[src/rtl/pcie_tlp_pkg.sv]
// pcie_tlp_pkg: TLP header codes, FSM encoding and limits shared by the TX TLP builder.
package pcie_tlp_pkg;
    localparam logic [1:0] FMT_3DW_DATA  = 2'b10;
    localparam logic [4:0] TYPE_MWR      = 5'b00000;
    localparam logic [4:0] TYPE_CPL      = 5'b01010;
    localparam logic [5:0] TX_BUF_AV_MIN = 6'd2;
    localparam int         MAX_LEN_DW    = 1024;

    typedef enum logic [2:0] {IDLE, HDR0, HDR1, HDR2, DATA} state_t;

    // 3DW header with payload: tc/td/ep/attr all zero
    function automatic logic [31:0] tlp_dw0(input logic cpl, input logic [9:0] len);
        return {1'b0, FMT_3DW_DATA, cpl ? TYPE_CPL : TYPE_MWR, 1'b0, 3'b000, 4'b0000,
                1'b0, 1'b0, 2'b00, 2'b00, len};
    endfunction
endpackage

[src/rtl/pcie_tx_tlp_builder.sv]
// pcie_tx_tlp_builder: serialises MWr32/CplD TLPs onto the PCIe core's 32-bit AXI-stream TX port.
// Define PCIE_TX_BUF_THROTTLE_EN to hold off new requests while tx_buf_av is below TX_BUF_AV_MIN.
module pcie_tx_tlp_builder
    import pcie_tlp_pkg::*;
(
    input  logic        clk,
    input  logic        rst,
    input  logic        i_req_valid,
    output logic        o_req_ready,
    input  logic        i_req_type,
    input  logic [9:0]  i_len,
    input  logic [31:0] i_addr,
    input  logic [7:0]  i_tag,
    input  logic [15:0] i_req_id,
    input  logic [15:0] i_cpl_id,
    input  logic [11:0] i_byte_count,
    input  logic [31:0] i_data,
    input  logic        i_data_valid,
    output logic        o_data_ready,
    output logic [31:0] s_axis_tx_tdata,
    output logic [3:0]  s_axis_tx_tkeep,
    output logic [3:0]  s_axis_tx_tuser,
    output logic        s_axis_tx_tlast,
    output logic        s_axis_tx_tvalid,
    input  logic        s_axis_tx_tready,
    input  logic [5:0]  tx_buf_av,
    output logic        o_busy,
    output logic [31:0] o_tlp_count
);
    state_t      state, state_nxt;
    logic        r_cpl;
    logic [9:0]  r_len;
    logic [31:0] r_addr;
    logic [7:0]  r_tag;
    logic [15:0] r_req_id, r_cpl_id;
    logic [11:0] r_byte_count;
    logic [10:0] remaining;
    logic        free, accept, load_data, done, can_start;
    logic        tvalid_nxt, tlast_nxt;
    logic [31:0] tdata_nxt, dw1, dw2;

    assign free = !s_axis_tx_tvalid || s_axis_tx_tready;
    assign done = state == DATA && s_axis_tx_tvalid && s_axis_tx_tready && s_axis_tx_tlast;
`ifdef PCIE_TX_BUF_THROTTLE_EN
    assign can_start = tx_buf_av >= TX_BUF_AV_MIN;
`else
    logic unused_tx_buf_av;
    assign unused_tx_buf_av = ^tx_buf_av;
    assign can_start = 1'b1;
`endif
    assign o_req_ready     = state == IDLE && !rst && can_start;
    assign accept          = i_req_valid && o_req_ready;
    assign o_data_ready    = state == DATA && free && remaining != 11'd0;
    assign load_data       = o_data_ready && i_data_valid;
    assign o_busy          = state != IDLE;
    assign s_axis_tx_tkeep = 4'hF;
    assign s_axis_tx_tuser = 4'h0;
    assign dw1 = r_cpl ? {r_cpl_id, 3'b000, 1'b0, r_byte_count}
                       : {r_req_id, r_tag, r_len == 10'd1 ? 4'h0 : 4'hF, 4'hF};
    assign dw2 = r_cpl ? {r_req_id, r_tag, 1'b0, r_addr[6:0]} : {r_addr[31:2], 2'b00};

    // The state names the beat held in the output register; DW0 is loaded on the accept edge.
    always_comb begin
        state_nxt  = state;
        tvalid_nxt = s_axis_tx_tvalid;
        tlast_nxt  = s_axis_tx_tlast;
        tdata_nxt  = s_axis_tx_tdata;
        case (state)
            IDLE: if (accept) begin
                state_nxt  = HDR0;
                tvalid_nxt = 1'b1;
                tlast_nxt  = 1'b0;
                tdata_nxt  = tlp_dw0(i_req_type, i_len);
            end
            HDR0: if (free) begin
                state_nxt = HDR1;
                tdata_nxt = dw1;
            end
            HDR1: if (free) begin
                state_nxt = HDR2;
                tdata_nxt = dw2;
            end
            HDR2: if (free) begin
                state_nxt  = DATA;
                tvalid_nxt = 1'b0;
            end
            DATA: if (free) begin
                state_nxt  = done ? IDLE : DATA;
                tvalid_nxt = load_data;
                tlast_nxt  = load_data && remaining == 11'd1;
                tdata_nxt  = load_data ? i_data : s_axis_tx_tdata;
            end
            default: state_nxt = IDLE;
        endcase
    end

    always_ff @(posedge clk or posedge rst) begin
        if (rst) begin
            state            <= IDLE;
            s_axis_tx_tvalid <= 1'b0;
            s_axis_tx_tlast  <= 1'b0;
            s_axis_tx_tdata  <= 32'd0;
            o_tlp_count      <= 32'd0;
            remaining        <= 11'd0;
        end else begin
            state            <= state_nxt;
            s_axis_tx_tvalid <= tvalid_nxt;
            s_axis_tx_tlast  <= tlast_nxt;
            s_axis_tx_tdata  <= tdata_nxt;
            o_tlp_count      <= o_tlp_count + {31'd0, done};
            remaining        <= accept ? (i_len == 10'd0 ? 11'(MAX_LEN_DW) : {1'b0, i_len})
                                       : remaining - {10'd0, load_data};
        end
    end

    always_ff @(posedge clk) begin
        if (accept) begin
            r_cpl        <= i_req_type;
            r_len        <= i_len;
            r_addr       <= i_addr;
            r_tag        <= i_tag;
            r_req_id     <= i_req_id;
            r_cpl_id     <= i_cpl_id;
            r_byte_count <= i_byte_count;
        end
    end
endmodule

[config.mk]
export PLATFORM = ihp-sg13g2
export DESIGN_NAME = pcie_tx_tlp_builder
export DESIGN_NICKNAME = d
export VERILOG_FILES = /design/src/rtl/pcie_tlp_pkg.sv /design/src/rtl/pcie_tx_tlp_builder.sv
export SDC_FILE = /design/constraint.sdc
export NUM_CORES = 1
export LEC_CHECK = 0
export BUFFER_PORTS_ARGS = -buffer_cell sg13g2_buf_1
export CAP_MARGIN = 20
export CORE_UTILIZATION = 55
export DETAILED_ROUTE_END_ITERATION = 8
export PLACE_DENSITY_LB_ADDON = 0.15
export SYNTH_ARGS = -nofsm -noshare
export SYNTH_HDL_FRONTEND = slang
export SYNTH_SLANG_ARGS = --single-unit
[constraint.sdc]
create_clock -name clk -period 4.8 [get_ports clk]
set_input_delay 0.96 -clock clk [delete_from_list [all_inputs] [get_ports clk]]
set_output_delay 0.96 -clock clk [all_outputs]
set_load 0.01 [all_outputs]
Word level (Yosys, flattened, before mapping) --
Index checks and enable logic that the tools add are counted.
Operators by class: add/subtract/negate cells 2, $mul 0, div/mod/pow operators 0, magnitude comparators 0, equal/unequal tests 12, shift operators 0, multiplexer cells 26, bitwise gates (word level) 0, reductions and logical operators 23
Operators by type and width (count):
- $mux W32 | 7
- $pmux W32 S4 | 1
- $add A32 B1 Y32 | 1
- $mux W11 | 2
- $mux W3 | 6
- $pmux W3 S5 | 1
- $ne A2 B2 Y1 const B | 6
- $eq A11 B1 Y1 const B | 1
- $reduce_bool A11 Y1 | 1
- $sub A11 B1 Y11 | 1
- $eq A10 B1 Y1 const B | 1
- $logic_not A10 Y1 | 1
- $logic_and A1 B1 Y1 | 9
- $mux W4 | 2
- $eq A3 B2 Y1 const B | 2
- $reduce_and A6 Y1 | 1
- $reduce_bool A3 Y1 | 2
- $mux W1 | 5
- $reduce_and A5 Y1 | 1
- $reduce_and A4 Y1 | 1
- $reduce_bool A4 Y1 | 1
- $eq A3 B1 Y1 const B | 1
- $eq A3 B3 Y1 const B | 1
- $logic_not A3 Y1 | 1
- 6 further kinds | 7
Storage, ports and cells: bits in registers 175, bits in latches 0, memory bits (writable) 0, memory bits (read-only) 0, input port bits 138, logic and storage cells 76, memories kept 0

Depth between registers and ports, before layout --
Gate-level depths: netlist of run 1.
word-level depth 8, mapped depth 9

Least setup slack after synthesis of run 1 --
OpenSTA, ideal clock, no wires.
kind in2reg, start input rst, end register s_axis_tx_tdata[5], arrival 2905 ps, required time 4678 ps, path slack 1773 ps, stages on the path 5, path buffers 1, cell sequence inv_1 -> nand2_1 -> a21oi_2 -> buf_8 -> mux2_1
Between the ends: longest elaborated chain between the ends 5
Ends and longest elaborated chain:
- start, declared | RTL line pcie_tx_tlp_builder.sv:7 | input logic rst,
- $logic_not A1 Y1 (no source line)
- $logic_and A1 B1 Y1 | RTL line pcie_tx_tlp_builder.sv:51 | assign o_req_ready = state == IDLE && !rst && can_start;
- $logic_and A1 B1 Y1 | RTL line pcie_tx_tlp_builder.sv:52 | assign accept = i_req_valid && o_req_ready;
- $ne A2 B2 Y1 (no source line)
- $reduce_and A6 Y1 (no source line)
- end signal, assigned | RTL line pcie_tx_tlp_builder.sv:109 | s_axis_tx_tdata <= tdata_nxt;
- end, declared | RTL line pcie_tx_tlp_builder.sv:20 | output logic [31:0] s_axis_tx_tdata,
Every way passes these cells. A chain may end at the register's enable or synchronous reset.

Final worst setup path of run 1 --
start input s_axis_tx_tready, end output o_data_ready
Between the ends: longest elaborated chain between the ends 3
Ends and longest elaborated chain:
- start, declared | RTL line pcie_tx_tlp_builder.sv:25 | input logic s_axis_tx_tready,
- $logic_or A1 B1 Y1 | RTL line pcie_tx_tlp_builder.sv:42 | assign free = !s_axis_tx_tvalid || s_axis_tx_tready;
- $logic_and A1 B1 Y1 (2 in series) | RTL line pcie_tx_tlp_builder.sv:53 | assign o_data_ready = state == DATA && free && remaining != 11'd0;
- end, declared | RTL line pcie_tx_tlp_builder.sv:19 | output logic o_data_ready,
Every way passes these cells.

==> results of run 1 <==
power by group:
group | internal, mW | switching [mW] | total, mW
Sequential | 2.74 | 0.198 | 2.94
Combinational | 0.620 | 0.604 | 1.22
Clock | 0.997 | 0.465 | 1.46
Total | 4.36 | 1.27 | 5.63
metal layers:
layer / wire [µm] / GRT usage, % / vias to the layer above
Metal1: - / - / 3353
Metal2: 15700 / 24.2 / 2729
Metal3: 13700 / 16.6 / 89
Metal4: 592 / 0.0886 / 0
Metal5: 0 / 0 / -
per-stage QoR:
| stage | cell area, µm² | total power [mW] | hold WS (ns) | worst slack (ns) | std cells |
|---|---|---|---|---|---|
| 5_1_grt | 18700 | 5.88 | 0.292 | 2.29 | 1109 |
| 2_1_floorplan | 15700 | 3.88 | 0.277 | 1.77 | 835 |
| 3_5_place_dp | 17100 | 4.18 | 0.271 | 2.10 | 1045 |
| 3_3_place_gp | 17100 | 4.14 | 0.272 | 2.14 | 1045 |
| 6_report | 18700 | 5.63 | 0.275 | 2.32 | 1109 |
| 4_1_cts | 18700 | 5.65 | 0.278 | 2.37 | 1109 |
how the worst max path moves through the flow:
stage / from / end / slack (ns)
finish: s_axis_tx_tready / o_data_ready / 2.32
global route: s_axis_tx_tready / o_data_ready / 2.29
CTS: s_axis_tx_tready / o_data_ready / 2.37
detailed placement: s_axis_tx_tready / s_axis_tx_tdata[30]$_DFFE_PP0P_ / 2.10
global placement: s_axis_tx_tready / s_axis_tx_tdata[25]$_DFFE_PP0P_ / 2.14
floorplan: rst / s_axis_tx_tdata[5]$_DFFE_PP0P_ / 1.77
cells in the final DEF, fill, tap and decap left out, types with 12 or more instances in the layout:
master    Yosys  final
buf_1        28    264
nand3_1      21     21
nor3_1       12     12
a22oi_1      26     26
nand2_1      60     60
dfrbpq_1    175    175
xor2_1       20     20
nor3_2       13     13
inv_1        43     58
and3_1       17     17
nand4_1      14     14
mux2_1      104    104
buf_16        0     16
o21ai_1      66     66
a221oi_1     15     15
buf_8         6     33
tiehi         1     99
xnor2_1      19     19
nor2_1       20     20
sequential cells by signal, summed over array words and instances, names as in the netlist:
name / cells
r_len: 10
r_cpl: 1
r_tag: 8
r_byte_count: 12
s_axis_tx_tvalid: 1
s_axis_tx_tlast: 1
remaining: 11
r_req_id: 16
r_addr: 32
s_axis_tx_tdata: 32
o_tlp_count: 32
r_cpl_id: 16
state: 3
cell type report:
type | instances | area [µm²]
tie cells | 103 | 748
flip-flops and latches | 175 | 8570
repair buffers | 264 | 1920
fillers | 1228 | 8060
clock buffers | 49 | 1500
clock inverters | 15 | 81.6
multi-input cells | 460 | 5640
inverters | 43 | 234
logic make-up (layout without fill, tap and decap cells):
logic type      after synthesis  count (layout)  share of synthesized area (%)
simple gates                199             199                           13.1
flops                       175             175                           57.1
compound gates              118             118                           8.09
mux                         104             104                           12.6
buf+inv                      97             371                           5.21
xor+xnor                     39              39                           3.77
other cells                   2             103                         0.0967
==> impl_results.md, run 1 <==
* Nature of the critical path endpoint: primary output
* Top cells by instance count after synthesis: 175 x dfrbpq_1, 104 x mux2_1, 66 x o21ai_1, 60 x nand2_1, 43 x inv_1
* P_leak at approximately 620 nW
* Layout Nets at 1234
* Tot GR Track Use at about 10%
* Antenna violations before repair at 0
* Remaining DRCs at 0
* Post-route ant nets at 0
* Top cells by area, synth: dfrbpq_1 57%, mux2_1 13%, o21ai_1 4.0%
* Slew HR at around 85%
* PwrDens at ~300 nW/µm²
* Cell mode on critical path: buf_1
* Crit path required time at about 3.8 ns
* Gpl congestion at around 0.58
* Final Hold Fails at 0
* Top FF cell, synth: dfrbpq_1
* Reg clk slew, reported paths at 0.02 ns
* Port buffer count at 200
* Max Cap Viol at 0
* Worst hold stages at 1
* Critical path startpoint category: primary input
* Worst EP arrival at between 1.5 and 2 ns
* Count leader, synth: dfrbpq_1
* Drt first pass iters at 4
* Critical path class: in2out
* Detailed Route Iter0 Violations at 340
* Height of the die at between 200 and 250 µm
* RSZ-0062 raised after global routing: false
* Die ar. at approximately 40000 µm²
* Final HPWL DP at around 24000 µm
* Initial core utilization at between 50% and 60%
* Critical path buffers and inverters at 2
* Core ar. at ~27000 µm²
* Num ports at roughly 220
* Sequential area share after synthesis at 57.1%
* Top delay family on crit path: simple AND/OR/NAND/NOR gates
* Syn Std Cell Area at approximately 15000 µm²
* CTS tree: done
* Syn Area/Cell at ~20 µm²
* Hold_buf cts at 0
* Cell count after synthesis at roughly 730
* Ys Warns at 1
* Synth area leader: dfrbpq_1
* Clock Tree Buf Depth at 3
* Max frequency at slightly above 400 MHz
* Setup Buffers After CTS at 0
* R2r startpoint: state[2]$_DFFE_PP0P_
* CP max-delay cell: nor2b_1
* #FFs+latches synth at 175
* CTS resizes at 0
* Failing checks: fanout limit
* Outcome: finished, violations left
* First-pass GRT wire length at approximately 45000 µm
* Peak VDD IR at ~7300 µV
* Min-delay src: o_tlp_count[31]$_DFF_PP0_
* Cell Rows at 43
* Layout cell share with drive strength beyond 1 at 6.40%
* CP max FO at 6
* Final wirelength at around 30000 µm
* CTS root buf: buf_8
* N_taps at 0
* Area Overhead vs Synth at 24.6%
* Final worst path period share at just over 50%
* R2R cell count at 9
* Overflow after GRT at 0
* Via density at between 5 and 6
* Yosys top cell area share at a little under three fifths
* Fin util at about 70%
* Clock skew at ~0.0062 ns
* Post-synth cell types at 37
* Reg2reg end: s_axis_tx_tdata[20]$_DFFE_PP0P_
* Worst-margin pin slew at ~0.37 ns
* Clk sink count at ~180
* Die width at roughly 200 µm
* Critical path depth at 4
* CTS buffer count at 49
* ANT cells at 0
* Crit path largest cell delay at 0.25 ns
* Htree depth at 5
* Final number of setup-violating endpoints at 0
* CP cell instances: buf_1 > nor2b_1 > nor3_1 > buf_1
* Wire per inst at 27.1 µm
* Vias at between 6000 and 7000
* Vias in the first global route at 6690
* Largest net degree at the start of global routing at 17
* Total Neg Setup Slack at 0 ns
* Pins Over Slew Limit at 0
* WHS Endpoint: o_tlp_count[31]$_DFF_PP0_
* Latest clock arrival within the worst-skew pair at between 0.3 and 0.4 ns
* HP Class: reg2reg
* Max-fanout violation count at 1
* Minimum clock period at ~2.5 ns
* Setup slack, reg-to-reg at 2.77 ns
(Power assumes the default switching activity.)
==> run 2: changes to the inputs <==
--- a/config.mk
+++ b/config.mk
@@ -7,7 +7,7 @@
 export LEC_CHECK = 0
 export BUFFER_PORTS_ARGS = -buffer_cell sg13g2_buf_1
 export CAP_MARGIN = 20
-export CORE_UTILIZATION = 55
+export CORE_UTILIZATION = 49
 export DETAILED_ROUTE_END_ITERATION = 8
 export PLACE_DENSITY_LB_ADDON = 0.15
 export SYNTH_ARGS = -nofsm -noshare
==> constraint.sdc (replaced) <==
create_clock -name clk -period 2.26 [get_ports clk]
set_input_delay 0.452 -clock clk [delete_from_list [all_inputs] [get_ports clk]]
set_output_delay 0.452 -clock clk [all_outputs]
set_load 0.01 [all_outputs]
==> run 2 against run 1 <==
Net effect:
- the flow still finishes with violations (fanout limit)
- sequential power rose by 110%
- wire length up 3.9%
- sequential share of layout area is 0.15 points lower
- first-iteration DRC count fell by 32%
- final cell count increased by 0.54%
- clock skew is 0.0012 ns higher
- sequential cell count unchanged
- clock-buffer cell count did not move
- critical endpoint is now s_axis_tx_tdata[0]$_DFFE_PP0P_
- highest routed layer unchanged
==> impl_results.md, run 2 (same netlist as run 1, synthesis figures left out) <==
* Outcome: finished, violations left (unchanged)
* Failing checks: fanout limit (unchanged)
* Largest regs: o_tlp_count: 32 flops, r_addr: 32 flops, s_axis_tx_tdata: 32 flops (unchanged)
* P_leak at 807 nW (was 623 nW)
* Total Neg Setup Slack at 0 ns (unchanged)
* Cell Rows at 45 (was 43)
* Commonest non-fill, non-tap cell in the layout: buf_1 (unchanged)
* N_taps at 0 (unchanged)
* CTS root buf: buf_8 (unchanged)
* R2r startpoint: state[2]$_DFFE_PP0P_ (unchanged)
* Dpl cells at 1051 (was 1045)
* Port buffer count at 200 (unchanged)
* Detailed Route Iter0 Violations at 232 (was 340)
* Setup slack, reg-to-reg at 0.57 ns (was 2.77 ns)
* Tot GR Track Use at 9.39% (was 10.0%)
* Reg power frac at 52.0% (was 52.3%)
* Gpl congestion at 0.560 (was 0.582)
* HP Class: in2reg (was reg2reg)
* Final WS setup at 0.575 ns (was 2.32 ns)
* Vias in the first global route at 6779 (was 6690)
* Power share of the clock group at 26.0% (about the same)
* Max Cap Viol at 0 (unchanged)
* Critical path class: reg2reg (was in2out)
* Num ports at 215 (unchanged)
* FILL cells at 1464 (was 1228)
* PwrDens at 640 nW/µm² (was 301 nW/µm²)
* Top delay family on crit path: buffers and inverters (was simple AND/OR/NAND/NOR gates)
* ANT cells at 0 (unchanged)
* R2R cell count at 7 (was 9)
* Final Hold Fails at 0 (unchanged)
* Reg clk slew, reported paths at 0.03 ns (was 0.02 ns)
* RSZ-0062 raised after global routing: false (unchanged)
* Final HPWL DP at 25200 µm (was 24100 µm)
* Antenna violations before repair at 0 (unchanged)
* CP max-delay cell: dfrbpq_1 (was nor2b_1)
* CTS resizes at 0 (unchanged)
* Clk sink count at 175 (unchanged)
* Cell mode on critical path: buf_2 (was buf_1)
* Final worst path period share at 74.6%
* Worst-margin pin slew at 0.501 ns (was 0.374 ns)
* Core ar. at 29700 µm² (was 26800 µm²)
* Minimum clock period at between 1.5 and 2 ns
* Dpl cell area at 17200 µm² (was 17100 µm²)
* Final wirelength at 31200 µm (was 30000 µm)
* Psw at 2.73 mW (was 1.27 mW)
* Crit path largest cell delay at 0.24 ns (was 0.25 ns)
* WL Metal4 at 599 µm (was 592 µm)
* Max-fanout violation count at 1 (unchanged)
* Crit path required time at 2.51 ns (was 3.84 ns)
* Htree depth at 5 (unchanged)
* Latest clock arrival within the worst-skew pair at 0.37 ns (about the same)
* Vias at 6179 (was 6171)
* Power, Total at 12.0 mW (was 5.63 mW)
* Most frequent cells in the layout: 261 x buf_1, 175 x dfrbpq_1, 104 x mux2_1 (was 264 x buf_1, 175 x dfrbpq_1, 104 x mux2_1)
* Final Instance Count excl. Fillers at 1115 (was 1109)
* Layout cell share with drive strength beyond 1 at 7.26% (was 6.40%)
* Reg2reg end: s_axis_tx_tdata[0]$_DFFE_PP0P_ (was s_axis_tx_tdata[20]$_DFFE_PP0P_)
* First-pass GRT wire length at 47000 µm (was 45500 µm)
* CP cell instances: buf_1 > and4_1 > a22oi_1 > a21oi_2 > buf_2 > buf_2 > mux2_1 (was buf_1 > nor2b_1 > nor3_1 > buf_1)
* Sw Share at 22.7% (was 22.5%)
* Routed wl Metal3 at 14600 µm (was 13700 µm)
* Final number of setup-violating endpoints at 0 (unchanged)
* Area Overhead vs Synth at 25.0% (was 24.6%)
* Setup Buffers After CTS at 0 (unchanged)
* Worst EP arrival at 1.94 ns (was 1.52 ns)
* Slew HR at 80.0% (was 85.1%)
* Largest net degree at the start of global routing at 17 (unchanged)
* CTS tree: done (unchanged)
* Peak VDD IR at 8800 µV (was 7250 µV)
* Min-delay src: i_tag[2] (was o_tlp_count[31]$_DFF_PP0_)
* CP max FO at 7 (was 6)
* P_int at 9.28 mW (was 4.36 mW)
* Overflow after GRT at 0 (unchanged)
* Die width at 210 µm (was 200 µm)
* Clock skew at 0.00736 ns (was 0.00618 ns)
* Pins Over Slew Limit at 0 (unchanged)
* Initial core utilization at 50.5% (was 56.1%)
* Nature of the critical path endpoint: flop (was primary output)
* Height of the die at 210 µm (was 200 µm)
* Die ar. at 44100 µm² (was 40100 µm²)
* Drt first pass iters at 4 (unchanged)
* Remaining DRCs at 0 (unchanged)
* Comb pwr share at 22.0% (was 21.7%)
* Worst hold stages at 3 (was 1)
* Max frequency at 593 MHz
* Dpl ws at 0.335 ns (was 2.10 ns)
* Design Area, Final at 18800 µm² (was 18700 µm²)
* Metal2 WL at 16000 µm (was 15700 µm)
* Post-route ant nets at 0 (unchanged)
* Critical path startpoint category: flop (was primary input)
* Wire per inst at 28.0 µm (was 27.1 µm)
* CTS buffer count at 49 (unchanged)
* Clock Tree Buf Depth at 3 (unchanged)
* Critical path buffers and inverters at 3 (was 2)
* Hold_buf cts at 0 (unchanged)
* WHS Endpoint: r_tag[2]$_DFFE_PP_ (was o_tlp_count[31]$_DFF_PP0_)
* Layout Nets at 1240 (was 1234)
* Via density at 5.54 (was 5.56)
run 2: changes by cell type in the layout (fill, tap and decap cells not counted), sizes merged:
cell,previous run,this run
buf,313,319
run 2: stage by stage:
step,util [%],hold slack [ns]
finish,63.1,0.235
global route,63.1,0.215
floorplan,-,0.277
global placement,57.8,0.269
CTS,63.1,0.213
detailed placement,57.8,0.270
run 2: worst reg2reg max path: stages (launching register included):
cell and delay, ns:
dfrbpq_1 0.24, buf_1 0.18, and4_1 0.24, a22oi_1 0.14, a21oi_2 0.22, buf_2 0.18, buf_2 0.17, mux2_1 0.19
run 2: cell type report:
cell class	count	area [µm²]	share of cell area (%)
Clock inverter	15	81.6	0.435
Clock buffer	49	1500	8.02
Sequential cell	175	8570	45.7
Timing Repair Buffer	270	1980	10.5
Inverter	43	236	1.26
Multi-Input combinational cell	460	5640	30.1
Tie cell	103	748	3.98
run 2: worst max path at each step:
| stage | slack [ns] | cells after the start | to | start |
|---|---|---|---|---|
| CTS | 0.56 | 7 | s_axis_tx_tdata[0]$_DFFE_PP0P_ | state[2]$_DFFE_PP0P_ |
| finish | 0.57 | 7 | s_axis_tx_tdata[0]$_DFFE_PP0P_ | state[2]$_DFFE_PP0P_ |
| detailed placement | 0.33 | 8 | s_axis_tx_tdata[4]$_DFFE_PP0P_ | s_axis_tx_tready |
| global placement | 0.35 | 8 | s_axis_tx_tdata[1]$_DFFE_PP0P_ | s_axis_tx_tready |
| floorplan | 0.41 | 5 | s_axis_tx_tdata[5]$_DFFE_PP0P_ | rst |
| global route | 0.44 | 7 | s_axis_tx_tdata[1]$_DFFE_PP0P_ | state[2]$_DFFE_PP0P_ |
run 2: per-layer routing:
layer   vias up  part of all wire (%)  global-route usage (%)
Metal2     2732                    51                    22.1
Metal5        -                     0                       0
Metal3       85                    47                    16.0
Metal1     3362                     -                       -
Metal4        0                   1.9                  0.0700
run 2: power by group through the flow:
stage / Combinational, mW / Sequential (mW) / Clock [mW]
4_1_cts: 2.65 / 6.26 / 3.15
2_1_floorplan: 2.07 / 6.17 / 0
3_5_place_dp: 2.65 / 6.29 / 0
3_3_place_gp: 2.61 / 6.27 / 0
5_1_grt: 2.92 / 6.34 / 3.28
6_report: 2.64 / 6.25 / 3.12
==> run 3: changes to the inputs <==
==> constraint.sdc (replaced) <==
create_clock -name clk -period 1.35 [get_ports clk]
set_input_delay 0.27 -clock clk [delete_from_list [all_inputs] [get_ports clk]]
set_output_delay 0.27 -clock clk [all_outputs]
set_load 0.01 [all_outputs]
==> run 3 against run 2 <==
Net effect:
- the run ends with fanout limit, setup timing unresolved
- sequential cell count unchanged
- clock-buffer cell count unchanged
- design area up 4.7%
- setup slack worse by 0.61 ns
- sequential share of layout area down 2.0 points
- hold slack worse by 0.18 ns
- register-to-register slack worse by 0.49 ns
- clock skew about the same
- total power up 75%
- non-clock buffer count up 56
- core utilization up 3.0 points
==> impl_results.md, run 3 (same netlist as run 1, synthesis figures left out) <==
* Final worst path period share at 102%
* CTS tree: done (unchanged)
* Footprint of the multi-input gates at 5690 µm² (was 5640 µm²)
* Latest clock arrival within the worst-skew pair at 0.37 ns (about the same)
* Crit path largest cell delay at 0.19 ns (was 0.24 ns)
* Commonest non-fill, non-tap cell in the layout: buf_1 (unchanged)
* Final WS setup at -0.0309 ns (was 0.575 ns)
* Drt first pass iters at 4 (unchanged)
* Clock Tree Buf Depth at 3 (unchanged)
* Worst hold margin at 0.0546 ns (was 0.235 ns)
* Dpl cells at 1089 (was 1051)
* Layout cell share with drive strength beyond 1 at 11.6% (was 7.26%)
* Reg2reg end: s_axis_tx_tdata[15]$_DFFE_PP0P_ (was s_axis_tx_tdata[0]$_DFFE_PP0P_)
* Reg clk slew, reported paths at 0.03 ns (about the same)
* Comb pwr share at 25.5% (was 22.0%)
* Psw at 4.73 mW (was 2.73 mW)
* Max Cap Viol at 0 (unchanged)
* N_taps at 0 (unchanged)
* WL Metal4 at 556 µm (was 599 µm)
* Overflow after GRT at 0 (unchanged)
* Crit path required time at 1.08 ns (was 2.51 ns)
* P_int at 16.3 mW (was 9.28 mW)
* Height of the die at 210 µm (unchanged)
* First-pass GRT wire length at 47100 µm (was 47000 µm)
* Peak VDD IR at 23900 µV (was 8800 µV)
* Max frequency at 724 MHz
* PwrDens at 1070 nW/µm² (was 640 nW/µm²)
* Antenna violations before repair at 0 (unchanged)
* Final Hold Fails at 0 (unchanged)
* Critical path endpoint: o_data_ready (was s_axis_tx_tdata[0]$_DFFE_PP0P_)
* R2R cell count at 9 (was 7)
* RSZ-0062 raised after global routing: true (was false)
* Port buffer count at 200 (unchanged)
* P_leak at 762 nW (was 807 nW)
* Vias at 6317 (was 6179)
* Critical path buffers and inverters at 2 (was 3)
* Cell Rows at 45 (unchanged)
* Core ar. at 29700 µm² (unchanged)
* Die ar. at 44100 µm² (unchanged)
* Metal2 WL at 16600 µm (was 16000 µm)
* Total Neg Setup Slack at -0.0309 ns (was 0 ns)
* Final number of setup-violating endpoints at 1 (was 0)
* Hold_buf cts at 0 (unchanged)
* Layout Nets at 1296 (was 1240)
* Cell mode on critical path: buf_2 (unchanged)
* Failing checks: fanout limit, setup timing (was fanout limit)
* Final wirelength at 31500 µm (was 31200 µm)
* CP max FO at 2 (was 7)
* R2r startpoint: state[1]$_DFFE_PP0P_ (was state[2]$_DFFE_PP0P_)
* Remaining DRCs at 0 (unchanged)
* Worst-margin pin slew at 0.278 ns (was 0.501 ns)
* Max-fanout violation count at 1 (unchanged)
* Top delay family on crit path: simple AND/OR/NAND/NOR gates (was buffers and inverters)
* Detailed Route Iter0 Violations at 266 (was 232)
* Vias in the first global route at 6758 (was 6779)
* Largest net degree at the start of global routing at 17 (unchanged)
* Critical path origin: remaining[4]$_DFF_PP0_ (was state[2]$_DFFE_PP0P_)
* Num ports at 215 (unchanged)
* Gpl congestion at 0.560 (about the same)
* Critical path depth at 5 (was 7)
* Largest regs: o_tlp_count: 32 flops, r_addr: 32 flops, s_axis_tx_tdata: 32 flops (unchanged)
* Final HPWL DP at 25000 µm (was 25200 µm)
* CTS buffer count at 49 (unchanged)
* Tot GR Track Use at 9.42% (was 9.39%)
* Final Instance Count excl. Fillers at 1171 (was 1115)
* CTS root buf: buf_8 (unchanged)
* Initial core utilization at 50.5% (unchanged)
* Slew HR at 88.9% (was 80.0%)
* Area Overhead vs Synth at 30.8% (was 25.0%)
* Outcome: finished, violations left (unchanged)
* Wire per inst at 26.9 µm (was 28.0 µm)
* ANT cells at 0 (unchanged)
* Clk sink count at 175 (unchanged)
* Power share of the clock group at 24.8% (was 26.0%)
* CP cell instances: nor4_2 > buf_2 > and3_2 > nor3_2 > buf_2 (was buf_1 > and4_1 > a22oi_1 > a21oi_2 > buf_2 > buf_2 > mux2_1)
* Nature of the critical path endpoint: primary output (was flop)
* Worst EP arrival at 1.11 ns (was 1.94 ns)
* Htree depth at 5 (unchanged)
* Via density at 5.39 (was 5.54)
* Clock skew at 0.00774 ns (was 0.00736 ns)
* FILL cells at 1457 (was 1464)
* Critical path startpoint category: flop (unchanged)
* Most frequent cells in the layout: 277 x buf_1, 170 x dfrbpq_1, 104 x mux2_1 (was 261 x buf_1, 175 x dfrbpq_1, 104 x mux2_1)
* Register area at 8580 µm² (was 8570 µm²)
* Pins Over Slew Limit at 0 (unchanged)
* Post-route ant nets at 0 (unchanged)
* Critical path class: reg2out (was reg2reg)
* Setup slack, reg-to-reg at 0.08 ns (was 0.57 ns)
* CP max-delay cell: dfrbpq_2 (was dfrbpq_1)
* Sw Share at 22.5% (was 22.7%)
* Routed wl Metal3 at 14300 µm (was 14600 µm)
* HP Class: in2reg (unchanged)
* Minimum clock period at 1.38 ns
* Reg power frac at 49.7% (was 52.0%)
* Die width at 210 µm (unchanged)
## run 3: what timing repair did
item,in CTS,in global routing
resized for setup,17,20
setup buffers,9,11
pin swaps,3,7
endpoints found under the setup margin,61,71
## run 3: worst min path at each step
stage,from,to,slack [ns],depth (start not counted)
after global routing,i_req_id[13],r_req_id[13]$_DFFE_PP_,0.02,3
after global placement,o_tlp_count[31]$_DFF_PP0_,o_tlp_count[31]$_DFF_PP0_,0.27,1
after detailed placement,o_tlp_count[31]$_DFF_PP0_,o_tlp_count[31]$_DFF_PP0_,0.27,1
final,i_req_id[13],r_req_id[13]$_DFFE_PP_,0.05,3
after floorplan,r_len[7]$_DFFE_PP_,r_len[7]$_DFFE_PP_,0.28,2
after CTS,i_req_id[13],r_req_id[13]$_DFFE_PP_,0.03,3
## run 3: through the flow
step	util (%)	setup WS, ns	power, mW	cell area [µm²]
final	66.1	-0.0309	21.0	19600
after global routing	66.1	-0.101	22.0	19600
after global placement	59.6	0.00406	15.3	17700
after CTS	65.3	-0.0544	20.8	19400
after floorplan	-	0.0282	13.8	15700
after detailed placement	59.6	-0.0602	15.5	17700
## run 3: power by group through the flow
stage	Sequential [mW]	Combinational, mW	Clock [mW]
CTS	10.5	5.08	5.26
global route	10.6	5.86	5.50
global placement	10.5	4.87	0
floorplan	10.3	3.47	0
detailed placement	10.5	4.96	0
finish	10.4	5.36	5.21
## run 3: final cells by class
class	instances	share of cell area [%]
clock buffers	49	7.66
clock inverters	15	0.416
inverters	43	1.22
multi-input cells	460	29.0
flip-flops and latches	175	43.7
tie cells	103	3.81
repair buffers	326	14.2
## run 3: layer usage
| metal | part of all wire [%] | global-route usage [%] |
|---|---|---|
| Metal2 | 53 | 22.7 |
| Metal3 | 45 | 15.5 |
| Metal4 | 1.8 | 0.250 |
| Metal5 | 0 | 0 |
## run 3: worst min-delay path, delay by kind of cell
kind	cells	cell delay, ns
AO/OA/AOI/OAI	1	0.04
buffers and inverters	1	0.05
AND/OR/NAND/NOR	1	0.03
